<file path="src/rtl/simon_pkg.sv">
// Shared constants, state encoding and word helpers for the SIMON32/64 key schedule.
package simon_pkg;

  localparam int SIMON_WORD_W    = 16;
  localparam int SIMON_KEY_WORDS = 4;

  // Round constant c = 2^16 - 4, which folds the "~k ^ 3" of the classic recurrence.
  localparam logic [SIMON_WORD_W-1:0] SIMON_C = 16'hFFFC;

  // Sequence z0; z[i] is read left to right, so z[i] = SIMON_Z0[61-i].
  localparam logic [61:0] SIMON_Z0 =
    62'b11111010001001010110000111001101111101000100101011000011100110;

  typedef enum logic [1:0] {
    IDLE   = 2'd0,
    EXPAND = 2'd1,
    EMIT   = 2'd2
  } ks_state_t;

  // Rotate a 16-bit word right by n (0 < n < 16).
  function automatic logic [SIMON_WORD_W-1:0] rotr16(input logic [SIMON_WORD_W-1:0] v,
                                                     input int unsigned n);
    return (v >> n) | (v << (SIMON_WORD_W - n));
  endfunction

  // Bit i of z0 in left-to-right order.
  function automatic logic z0_bit(input logic [5:0] i);
    return SIMON_Z0[6'd61 - i];
  endfunction

endpackage

</file>
<file path="src/rtl/simon_ks_mix.sv">
// Nonlinear-free mixing term of the SIMON32/64 key recurrence:
// t = rotr(a,3) ^ b; mix = t ^ rotr(t,1).
module simon_ks_mix
  import simon_pkg::*;
(
  input  logic [SIMON_WORD_W-1:0] i_a,
  input  logic [SIMON_WORD_W-1:0] i_b,
  output logic [SIMON_WORD_W-1:0] o_mix
);

  logic [SIMON_WORD_W-1:0] w_t;

  // Pure XOR/rotate network, no carries.
  always_comb begin
    w_t   = rotr16(i_a, 3) ^ i_b;
    o_mix = w_t ^ rotr16(w_t, 1);
  end

endmodule

</file>
<file path="src/rtl/simon_key_schedule.sv">
// SIMON32/64 key schedule feeding a decrypt datapath: expands the master key
// forward in a 4-word window, then walks back emitting k[ROUNDS-1] .. k0.
module simon_key_schedule
  import simon_pkg::*;
#(
  parameter int ROUNDS = 32
)
(
  input  logic                    clk,
  input  logic                    rst_n,
  input  logic                    key_valid,
  output logic                    key_ready,
  input  logic [63:0]             key_in,
  output logic                    rk_valid,
  input  logic                    rk_ready,
  output logic [SIMON_WORD_W-1:0] rk,
  output logic [4:0]              rk_idx,
  output logic                    rk_last,
  output logic                    busy
);

  // Window base reached on the final forward step, and the index emitted first.
  localparam logic [5:0] B_LAST    = 6'(ROUNDS - 5);
  localparam logic [4:0] IDX_FIRST = 5'(ROUNDS - 1);

  ks_state_t r_state;
  ks_state_t w_state_nxt;

  // Window: r_w0..r_w3 hold k[b]..k[b+3].
  logic [SIMON_WORD_W-1:0] r_w0;
  logic [SIMON_WORD_W-1:0] r_w1;
  logic [SIMON_WORD_W-1:0] r_w2;
  logic [SIMON_WORD_W-1:0] r_w3;
  logic [5:0]              r_b;
  logic [4:0]              r_rk_idx;

  logic [SIMON_WORD_W-1:0] w_fwd_mix;
  logic [SIMON_WORD_W-1:0] w_bwd_mix;
  logic [SIMON_WORD_W-1:0] w_k_fwd;
  logic [SIMON_WORD_W-1:0] w_k_bwd;
  logic [5:0]              w_b_dec;
  logic                    w_key_acc;
  logic                    w_hs;

  // Forward operands produce k[b+4].
  simon_ks_mix u_mix_fwd (
    .i_a   (r_w3),
    .i_b   (r_w1),
    .o_mix (w_fwd_mix)
  );

  // Backward operands recover k[b-1] from the same recurrence solved for its oldest term.
  simon_ks_mix u_mix_bwd (
    .i_a   (r_w2),
    .i_b   (r_w0),
    .o_mix (w_bwd_mix)
  );

  // New-word candidates for both directions; b-1 is clamped so z is never indexed past its end.
  always_comb begin
    w_b_dec   = (r_b == 6'd0) ? 6'd0 : (r_b - 6'd1);
    w_k_fwd   = r_w0 ^ SIMON_C ^ {15'd0, z0_bit(r_b)} ^ w_fwd_mix;
    w_k_bwd   = r_w3 ^ SIMON_C ^ {15'd0, z0_bit(w_b_dec)} ^ w_bwd_mix;
    w_key_acc = key_valid & key_ready;
    w_hs      = rk_valid & rk_ready;
  end

  // State register.
  always_ff @(posedge clk) begin
    if (!rst_n) begin
      r_state <= IDLE;
    end else begin
      r_state <= w_state_nxt;
    end
  end

  // Next-state logic: idle -> expand for ROUNDS-4 steps -> emit until index 0 is taken.
  always_comb begin
    w_state_nxt = r_state;
    case (r_state)
      IDLE:    if (w_key_acc)                          w_state_nxt = EXPAND;
      EXPAND:  if (r_b == B_LAST)                      w_state_nxt = EMIT;
      EMIT:    if (w_hs && (r_rk_idx == 5'd0))         w_state_nxt = IDLE;
      default:                                         w_state_nxt = IDLE;
    endcase
  end

  // Outputs decoded from state; rk is forced to zero whenever it is not valid.
  always_comb begin
    key_ready = (r_state == IDLE);
    rk_valid  = (r_state == EMIT);
    busy      = (r_state == EXPAND) || (r_state == EMIT);
    rk        = rk_valid ? r_w3 : '0;
    rk_idx    = r_rk_idx;
    rk_last   = rk_valid && (r_rk_idx == 5'd0);
  end

  // Window, base counter and emit index; everything holds while a key is stalled.
  always_ff @(posedge clk) begin
    if (!rst_n) begin
      r_w0     <= '0;
      r_w1     <= '0;
      r_w2     <= '0;
      r_w3     <= '0;
      r_b      <= '0;
      r_rk_idx <= '0;
    end else begin
      case (r_state)
        IDLE: begin
          if (w_key_acc) begin
            r_w0 <= key_in[15:0];
            r_w1 <= key_in[31:16];
            r_w2 <= key_in[47:32];
            r_w3 <= key_in[63:48];
            r_b  <= '0;
          end
        end
        EXPAND: begin
          r_w0     <= r_w1;
          r_w1     <= r_w2;
          r_w2     <= r_w3;
          r_w3     <= w_k_fwd;
          r_b      <= r_b + 6'd1;
          r_rk_idx <= IDX_FIRST;
        end
        EMIT: begin
          if (w_hs) begin
            r_w3 <= r_w2;
            r_w2 <= r_w1;
            r_w1 <= r_w0;
            // Once the window bottoms out at k0 the remaining words are already held.
            if (r_b != 6'd0) begin
              r_w0 <= w_k_bwd;
              r_b  <= r_b - 6'd1;
            end
            if (r_rk_idx != 5'd0) begin
              r_rk_idx <= r_rk_idx - 5'd1;
            end
          end
        end
        default: begin
        end
      endcase
    end
  end

endmodule

</file>
<file path="config.mk">
export PLATFORM = ihp-sg13g2
export DESIGN_NAME = simon_key_schedule
export DESIGN_NICKNAME = d
export VERILOG_FILES = /design/src/rtl/simon_pkg.sv /design/src/rtl/simon_ks_mix.sv /design/src/rtl/simon_key_schedule.sv
export SDC_FILE = /design/constraint.sdc
export NUM_CORES = 1
export LEC_CHECK = 0
export BUFFER_PORTS_ARGS = -buffer_cell sg13g2_buf_2
export CORE_MARGIN = 22
export CORE_UTILIZATION = 54
export DETAILED_ROUTE_END_ITERATION = 8
export HOLD_SLACK_MARGIN = 0.08
export PLACE_DENSITY_LB_ADDON = 0.1
export SLEW_MARGIN = 20
export SYNTH_ARGS = -nofsm -noshare
export SYNTH_HDL_FRONTEND = slang
export SYNTH_SLANG_ARGS = --single-unit
</file>
<file path="constraint.sdc">
create_clock -name clk -period 1.05 [get_ports clk]
set_input_delay 0.0525 -clock clk [delete_from_list [all_inputs] [get_ports clk]]
set_output_delay 0.0525 -clock clk [all_outputs]
set_load 0.05 [all_outputs]
</file>
==> flow_metrics.env, run 1 <==
export IMPL_status="complete, but fails checks"
export IMPL_violations="fanout limit, setup timing"
export IMPL_ys_types=31
export IMPL_drt_iter0_drc=917
export IMPL_antenna_found_initial=0
export IMPL_clock_path_buffers=2
export IMPL_wl_mm=36.0
export IMPL_layout_common_cells="buf_1, buf_2, nor2_1"
export IMPL_chipWidth_um=192
export IMPL_die_area_um2=36700
export IMPL_maxCapViolCount=0
export IMPL_wl_per_cell_um=29.6
export IMPL_synth_ff_type="dfrbpq_1"
export IMPL_dr_pass1_iters=6
export IMPL_final_cell_area_um2=17800
export IMPL_worst_setup_path_end_kind="flop"
export IMPL_path_clk_slew_ps=30
export IMPL_fmax_ghz=0.731
export IMPL_dpl_instance_area_um2=14200
export IMPL_antennaDiodeCount=0
export IMPL_gr_total_overflow=0
export IMPL_wl_metal2_mm=18.4
export IMPL_cts_made_buffers=17
export IMPL_skew_ps=8.68
export IMPL_yosys_top_cells_area="dfrbpq_1, xnor2_1, a21oi_1, a221oi_1, o21ai_1"
export IMPL_ys_warn_count=1
export IMPL_via_per_inst=6.50
export IMPL_portBuffers=92
export IMPL_antenna_left=0
export IMPL_dp_hpwl_mm=24.3
export IMPL_globalplace_congestion=0.530
export IMPL_metal3WireLength_mm=14.0
export IMPL_grt_start_max_net_pins=17
export IMPL_power_density_nw_per_um2=593
export IMPL_post_route_min_period_ps=1370
export IMPL_setup_slack_ps=-319
export IMPL_worst_ep_required_time_ps=1210
export IMPL_finalHoldViolCount=0
export IMPL_nets=1284
export IMPL_ys_ff_latch=77
export IMPL_critPathArrivalTime_ps=1530
export IMPL_cts_sinks=77
export IMPL_start_util_pct=55.6
export IMPL_drc_errors=0
export IMPL_taps=0
export IMPL_fp_row_count=38
export IMPL_hold_path_class="in2reg"
export IMPL_worst_slew_pin_slew_ps=242
export IMPL_drv_fanout=1
export IMPL_drive_gt1_share_pct=27.2
export IMPL_final_common_cell="buf_1"
export IMPL_worstPathMaxFanout=3
export IMPL_utilization_pct=84.3
export IMPL_worstSkewPairLatency_ps=300
export IMPL_route_metal4_wl_mm=3.59
export IMPL_area_delta_synth_final_pct=51.6
export IMPL_slew_violations=0
export IMPL_yosys_area_top_type="dfrbpq_1"
export IMPL_vdd_drop_max_uv=15000
export IMPL_syn_area_um2=11800
export IMPL_syn_inst=855
export IMPL_worstSetupPathType="reg2reg"
export IMPL_track_usage_pct=11.8
export IMPL_p_leak_uw=0.411
export IMPL_worstSetupStartpointType="flop"
export IMPL_io_pins=93
export IMPL_vias=7906
export IMPL_rsz0062_at_grt="true"
export IMPL_fill_cells=732
export IMPL_grt_pass1_wl_mm=49.6
export IMPL_relSlewSlack_pct=90.4
export IMPL_grt_pass1_vias=7204
export IMPL_setup_viol=97
export IMPL_fp_dieH_um=192
export IMPL_cts_root_buf="buf_8"
export IMPL_syn_avg_cell_area_um2=13.8
export IMPL_ctsHtreeMaxLevel=4
export IMPL_ys_seq_area_share_pct=32.0
export IMPL_cts_tree="built"
export IMPL_fin_hold_ws_ps=101
export IMPL_min_period_over_period_pct=130
export IMPL_fin_setup_tns_ps=-17710
export IMPL_core_area_um2=21200
export IMPL_synth_top_area_share_pct=32.0
sequential cells by signal, indices dropped and copies added (netlist names):
signal,cells
r_w1,16
r_w3,16
rk_idx,5
r_state,2
r_b,6
r_w2,16
r_w0,16
worst paths after layout:
check | slack, ps | startpoint | cells past startpoint | end
hold reg to reg | 340 | r_w1[6] | 2 | r_w1[6]
hold / removal | 100 | key_in[63] | 5 | r_w3[15]
setup / recovery | -320 | r_state[1] | 10 | r_w0[14]
setup reg to reg | -320 | r_state[1] | 10 | r_w0[14]
synthesized netlist by cell type (all sizes together) (12+ instances only):
master	instances
nand2	29
nand2b	74
dfrbpq	77
a221oi	55
nor2	97
mux2	35
xnor2	75
inv	12
xor2	23
a21oi	94
nor3	15
a22oi	21
and2	23
o21ai	82
buf	111
routing by layer:
layer / part of all wire (%) / global-route usage (%) / up-vias
Metal1: - / - / 3665
Metal2: 51 / 31.1 / 3653
Metal3: 39 / 17.2 / 581
Metal4: 10 / 0.441 / 7
Metal5: 0.081 / 0 / -
through the flow:
step | std cells | power [uW] | setup slack (ps)
2_1_floorplan | 931 | 6030 | -104
3_3_place_gp | 1127 | 6640 | -145
3_5_place_dp | 1127 | 6710 | -225
4_1_cts | 1207 | 10300 | -198
5_1_grt | 1217 | 10900 | -396
6_report | 1217 | 10600 | -319
logic make-up after synthesis:
family | share of synthesized area [%]
simple gates | 19.1
compound gates | 22.5
buf+inv | 8.80
xor+xnor | 12.1
flops | 32.0
mux | 5.39
other cells | 0.0617
power by group:
part / total [uW] / switching (uW) / internal [uW]
combinational: 2740 / 1370 / 1360
sequential: 4520 / 215 / 4300
clock: 3340 / 1050 / 2290
timing repair:
item                                   CTS  global route
setup buffers                           31            23
resized for setup                      187           108
pin swaps                               53            53
endpoints found under the hold margin   31             0
hold buffers                            32             0
setup endpoints to repair               96            97
area by class of cell:
type / count / area [um2] / share of cell area, %
tie: 77 / 559 / 3.13
clock inverter: 3 / 16.3 / 0.0915
sequential: 77 / 3790 / 21.2
clock buffer: 17 / 749 / 4.20
timing repair buffer: 377 / 5330 / 29.8
inverter: 12 / 79.8 / 0.447
multi-input combinational: 654 / 7330 / 41.1
worst max-delay path, stage by stage, from the launching register on:
cell      delay, ps
dfrbpq_2        200
nor2b_2         130
buf_2           100
buf_8            70
buf_16           70
and2_2          140
nand2b_2         90
buf_2           100
buf_1            70
o21ai_1         120
a221oi_1        120
Note: power is estimated with default switching activity, not from simulation.
==> run 2, diff against run 1 <==
--- a/config.mk
+++ b/config.mk
@@ -10,7 +10,7 @@
 export CORE_UTILIZATION = 54
 export DETAILED_ROUTE_END_ITERATION = 8
 export HOLD_SLACK_MARGIN = 0.08
-export PLACE_DENSITY_LB_ADDON = 0.1
+export PLACE_DENSITY = 0.77
 export SLEW_MARGIN = 20
 export SYNTH_ARGS = -nofsm -noshare
 export SYNTH_HDL_FRONTEND = slang
==> run 2 against run 1 <==
Critical path depth fell by 3; combinational power rose by 7%; highest routed layer unchanged; non-clock buffer count fell by 3; fmax fell by 6.0%; final cell count rose by 0.74%; flip-flop and latch count did not move; clock-buffer cell count rose by 12; via count rose by 11%; the run still ends with fanout limit, setup timing unresolved; register-to-register slack got worse by 90 ps; first-iteration DRC count rose by 35%; utilization fell by 2.0 points; worst hold slack improved by 2.0 ps.
==> flow_metrics.env, run 2 (synthesized netlist as in run 1, its figures left out) <==
export IMPL_fp_dieH_um=192
export IMPL_cts_root_buf="buf_8"
export IMPL_io_pins=93
export IMPL_path_clk_slew_ps=30
export IMPL_fmax_ghz=0.687
export IMPL_metal3WireLength_mm=16.5
export IMPL_slowest_stage="a21o_2"
export IMPL_place_worst_setup_slack_ps=-216
export IMPL_relSlewSlack_pct=88.6
export IMPL_start_util_pct=55.6
export IMPL_antenna_left=0
export IMPL_rsz0062_at_grt="true"
export IMPL_status="complete, but fails checks"
export IMPL_nets=1281
export IMPL_worstPathMaxFanout=6
export IMPL_worst_setup_path_end_kind="flop"
export IMPL_worst_ep_required_time_ps=1190
export IMPL_power_share_clock_pct=32.6
export IMPL_wl_metal2_mm=19.4
export IMPL_layout_common_cells="buf_1, buf_2, nor2_1"
export IMPL_route_metal4_wl_mm=7.90
export IMPL_worst_hold_path_endpoint="r_w1[9]"
export IMPL_comb_power_share_pct=26.4
export IMPL_cts_made_buffers=17
export IMPL_taps=0
export IMPL_dr_pass1_iters=5
export IMPL_drv_fanout=1
export IMPL_power_density_nw_per_um2=634
export IMPL_slew_violations=0
export IMPL_chipWidth_um=192
export IMPL_worstSetupStartpointType="flop"
export IMPL_antennaDiodeCount=0
export IMPL_utilization_pct=82.3
export IMPL_vias=8811
export IMPL_grt_pass1_vias=7870
export IMPL_holdPathStages=6
export IMPL_drive_gt1_share_pct=24.9
export IMPL_seq_power_share_pct=40.9
export IMPL_violations="fanout limit, setup timing"
export IMPL_p_int_uw=8070
export IMPL_wl_per_cell_um=36.0
export IMPL_fp_row_count=38
export IMPL_r2r_cells=7
export IMPL_p_sw_share_pct=27.0
export IMPL_die_area_um2=36700
export IMPL_vdd_drop_max_uv=12500
export IMPL_rrSetupSlack_ps=-410
export IMPL_hold_start="key_in[25]"
export IMPL_drc_errors=0
export IMPL_highest_layer="Metal5"
export IMPL_r2r_start="r_state[1]"
export IMPL_maxCapViolCount=0
export IMPL_max_stage_delay_ps=240
export IMPL_skew_ps=11.4
export IMPL_drt_iter0_drc=1234
export IMPL_clock_path_buffers=2
export IMPL_post_route_min_period_ps=1460
export IMPL_cp_cell_sequence="nor2b_2 > a22oi_1 > a21o_2 > buf_8 > a21oi_2 > nand2b_1 > a221oi_1"
export IMPL_globalplace_congestion=0.530
export IMPL_critPathArrivalTime_ps=1600
export IMPL_min_period_over_period_pct=139
export IMPL_worstSkewPairLatency_ps=300
export IMPL_power_switching_uw=2990
export IMPL_area_delta_synth_final_pct=48.1
export IMPL_gr_total_overflow=0
export IMPL_setup_viol=96
export IMPL_worst_slew_pin_slew_ps=286
export IMPL_via_per_inst=7.19
export IMPL_cts_tree="built"
export IMPL_cts_sinks=77
export IMPL_antenna_found_initial=0
export IMPL_final_common_cell="buf_1"
export IMPL_finalHoldViolCount=0
export IMPL_track_usage_pct=13.5
export IMPL_ctsHtreeMaxLevel=4
export IMPL_grt_start_max_net_pins=17
export IMPL_hold_path_class="in2reg"
export IMPL_core_area_um2=21200
export IMPL_dp_hpwl_mm=23.6
export IMPL_worstSetupPathType="reg2reg"
export IMPL_wl_mm=44.1
export IMPL_rr_endpoint="r_w0[4]"
export IMPL_p_leak_uw=0.431
export IMPL_grt_pass1_wl_mm=56.7
export IMPL_portBuffers=92
export IMPL_setup_slack_ps=-405
==> run 2: cell count changes in the layout (fill, tap and decap cells not counted), sizes merged <==
cell         before  now
dlygate4sd3      32   29
buf             362  374
==> run 2: area by class of cell <==
class                           count  area (um2)
Clock buffer                       29         836
Clock inverter                      3        16.3
Fill cell                         701        3740
Inverter                           12        68.9
Multi-Input combinational cell    654        7270
Sequential cell                    77        3790
Tie cell                           77         559
Timing Repair Buffer              374        4890
==> run 2: what timing repair did <==
action                     4_1_cts  5_1_grt
gates resized for setup        174       54
setup buffers                   23       16
hold endpoints to repair        30        0
hold buffers                    29        0
setup endpoints to repair       94       97
pin swaps                       62       41
==> run 2: worst max path at each step <==
stage	slack (ps)	endpoint	from	depth (start not counted)
after global placement	-160	r_w3[6]	r_state[1]	8
after detailed placement	-220	r_w3[7]	r_state[1]	8
after global routing	-440	r_b[5]	r_state[1]	10
final	-410	r_w0[4]	r_state[1]	7
after floorplan	-100	r_w0[15]	r_state[1]	10
after CTS	-140	r_w0[7]	r_b[3]	6
==> run 2: routing by layer <==
metal | up-vias | track usage [%]
Metal1 | 3671 | -
Metal2 | 4081 | 35.7
Metal3 | 1025 | 18.6
Metal4 | 34 | 2.22
Metal5 | - | 0
==> run 2: power groups by stage <==
| stage | combinational, uW | clock (uW) | sequential, uW |
|---|---|---|---|
| CTS | 2510 | 3520 | 4500 |
| finish | 2920 | 3610 | 4530 |
| global route | 3070 | 3720 | 4540 |
| floorplan | 1590 | 0 | 4440 |
| detailed placement | 2200 | 0 | 4520 |
| global placement | 2140 | 0 | 4520 |
==> run 2: per-stage QoR <==
step	total power (uW)	setup TNS, ps	area [um2]	hold WS, ps	instances
final	11100	-24000	17400	103	1226
after global routing	11300	-28260	17400	105	1226
after CTS	10500	-5630	17000	83.1	1213
after detailed placement	6720	-7890	14200	259	1130
after global placement	6650	-4900	14200	246	1130
after floorplan	6030	-1970	12400	207	931
==> run 2: critical path, delay by kind of cell (launching register included) <==
kind,cells,cell delay (ps)
AO/OA/AOI/OAI,4,670
AND/OR/NAND/NOR,2,300
flip-flops,1,210
buffers and inverters,1,120
==> run 3, diff against run 2 <==
--- a/config.mk
+++ b/config.mk
@@ -7,10 +7,11 @@
 export LEC_CHECK = 0
 export BUFFER_PORTS_ARGS = -buffer_cell sg13g2_buf_2
 export CORE_MARGIN = 22
-export CORE_UTILIZATION = 54
+export CORE_UTILIZATION = 55
+export CTS_BUF_LIST = sg13g2_buf_4 sg13g2_buf_8
 export DETAILED_ROUTE_END_ITERATION = 8
 export HOLD_SLACK_MARGIN = 0.08
-export PLACE_DENSITY = 0.77
+export PLACE_DENSITY = 0.78
 export SLEW_MARGIN = 20
 export SYNTH_ARGS = -nofsm -noshare
 export SYNTH_HDL_FRONTEND = slang
==> run 3 against run 2 <==
Flip-flop and latch count is the same; via count is 13% lower; die area decreased by 1.4%; total power down 17%; non-clock buffer count fell by 27; worst hold slack worse by 11 ps; the run still ends with fanout limit, setup timing unresolved; critical path type unchanged; sequential share of layout area is 1.6 points higher; final cell count down 2.2%; design area shrank 6.9%; critical path depth increased by 1; first-iteration DRC count decreased by 41%; combinational power is 15% lower.
==> flow_metrics.env, run 3 (synthesized netlist as in run 1, its figures left out) <==
export IMPL_holdPathStages=3
export IMPL_critPathArrivalTime_ps=1400
export IMPL_maxCapViolCount=0
export IMPL_cts_root_buf="buf_8"
export IMPL_r2r_start="r_state[0]"
export IMPL_startpoint="r_state[0]"
export IMPL_status="complete, but fails checks"
export IMPL_core_area_um2=21000
export IMPL_drt_iter0_drc=725
export IMPL_place_worst_setup_slack_ps=-193
export IMPL_antenna_left=0
export IMPL_area_delta_synth_final_pct=37.8
export IMPL_cts_sinks=77
export IMPL_fmax_ghz=0.774
export IMPL_power_density_nw_per_um2=564
export IMPL_wl_mm=33.6
export IMPL_crit_top_cell="buf_1"
export IMPL_cp_cell_sequence="buf_8 > nor2b_1 > buf_1 > buf_1 > a221oi_1 > nor3_1 > a21oi_1 > nor2_1"
export IMPL_io_pins=93
export IMPL_worst_setup_path_end_kind="flop"
export IMPL_finalHoldViolCount=0
export IMPL_path_clk_slew_ps=30
export IMPL_slowest_stage="dfrbpq_2"
export IMPL_worstPathMaxFanout=4
export IMPL_post_route_min_period_ps=1290
export IMPL_drc_errors=0
export IMPL_rr_endpoint="r_b[4]"
export IMPL_via_per_inst=6.41
export IMPL_die_area_um2=36200
export IMPL_worstSetupPathType="reg2reg"
export IMPL_track_usage_pct=11.6
export IMPL_crit_family="simple AND/OR/NAND/NOR gates"
export IMPL_cts_tree="built"
export IMPL_drv_fanout=1
export IMPL_min_period_over_period_pct=123
export IMPL_relSlewSlack_pct=89.8
export IMPL_max_stage_delay_ps=210
export IMPL_hold_path_class="in2reg"
export IMPL_vias=7690
export IMPL_taps=0
export IMPL_clock_path_buffers=2
export IMPL_worstSkewPairLatency_ps=230
export IMPL_final_common_cell="buf_1"
export IMPL_chipWidth_um=190
export IMPL_final_cell_area_um2=16200
export IMPL_antenna_found_initial=0
export IMPL_skew_ps=6.67
export IMPL_r2r_cells=8
export IMPL_layout_common_cells="buf_1, buf_2, nor2_1"
export IMPL_nets=1254
export IMPL_globalplace_congestion=0.539
export IMPL_cts_made_buffers=17
export IMPL_endpoint="r_b[4]"
export IMPL_violations="fanout limit, setup timing"
export IMPL_worst_slew_pin_slew_ps=255
export IMPL_grt_pass1_vias=7185
export IMPL_fin_setup_tns_ps=-11890
export IMPL_gr_total_overflow=0
export IMPL_rrSetupSlack_ps=-240
export IMPL_ctsHtreeMaxLevel=4
export IMPL_drive_gt1_share_pct=23.3
export IMPL_setup_viol=95
export IMPL_fill_cells=837
export IMPL_grt_pass1_wl_mm=48.4
export IMPL_portBuffers=92
export IMPL_fp_dieH_um=190
export IMPL_fp_row_count=38
export IMPL_vdd_drop_max_uv=9800
export IMPL_wl_per_cell_um=28.0
export IMPL_setup_slack_ps=-242
export IMPL_start_util_pct=56.2
export IMPL_slew_violations=0
export IMPL_worst_ep_required_time_ps=1160
export IMPL_p_leak_uw=0.450
export IMPL_dp_hpwl_mm=23.4
export IMPL_antennaDiodeCount=0
export IMPL_crit_cells=8
export IMPL_grt_start_max_net_pins=17
export IMPL_dr_pass1_iters=5
export IMPL_rsz0062_at_grt="true"
export IMPL_dpl_instance_area_um2=14200
export IMPL_worstSetupStartpointType="flop"
export IMPL_critPathBufInv=3
==> run 3: changes by cell type in the layout (fill, tap and decap cells not counted), sizes merged <==
| cell | before | now |
|---|---|---|
| inv | 15 | 27 |
| dlygate4sd3 | 29 | 11 |
| buf | 374 | 353 |
==> run 3: power breakdown <==
part	switching (uW)	internal (uW)	total (uW)
combinational	1300	1180	2480
clock	936	1220	2160
sequential	210	4300	4510
total	2440	6700	9140
==> run 3: worst min path at each step <==
stage | start | endpoint | slack (ps)
5_1_grt | key_in[9] | r_w0[9] | 100
3_5_place_dp | rst_n | rk_idx[4] | 250
2_1_floorplan | key_in[49] | r_w3[1] | 210
3_3_place_gp | rst_n | rk_idx[4] | 240
6_report | key_in[9] | r_w0[9] | 90
4_1_cts | key_in[56] | r_w3[8] | 80
==> run 3: repair_timing <==
| action | in CTS | in global routing |
|---|---|---|
| setup buffers | 14 | 8 |
| hold endpoints to repair | 12 | 0 |
| gates resized for setup | 156 | 41 |
| hold buffers | 11 | 0 |
| pin swaps | 38 | 37 |
| setup endpoints to repair | 90 | 97 |
==> run 3: area by class of cell <==
| type | instances | area, um2 | area share (%) |
|---|---|---|---|
| repair buffers | 347 | 4130 | 25.5 |
| clock inverters | 15 | 81.6 | 0.503 |
| clock buffers | 17 | 401 | 2.47 |
| flip-flops and latches | 77 | 3790 | 23.4 |
| tie cells | 77 | 559 | 3.45 |
| multi-input cells | 654 | 7190 | 44.3 |
| inverters | 12 | 65.3 | 0.403 |
==> run 3: per-layer routing <==
metal | track usage [%] | vias to the layer above | wire [um]
Metal1 | - | 3610 | -
Metal2 | 30.1 | 3530 | 16500
Metal3 | 17.1 | 538 | 13300
Metal4 | 0.720 | 12 | 3660
Metal5 | 0 | - | 66
==> run 3: stage by stage <==
step,utilization [%],std cells,power [uW],hold slack (ps)
2_1_floorplan,-,931,6030,207
6_report,77.4,1199,9140,92.2
5_1_grt,77.4,1199,9470,95.5
4_1_cts,75.9,1194,8970,80.9
3_5_place_dp,67.8,1139,6700,250
3_3_place_gp,67.8,1139,6660,245
==> run 3: tightest hold or removal path: cells and delay by family <==
kind | cells | cell delay [ps]
compound gates | 2 | 170
buf+inv | 1 | 60
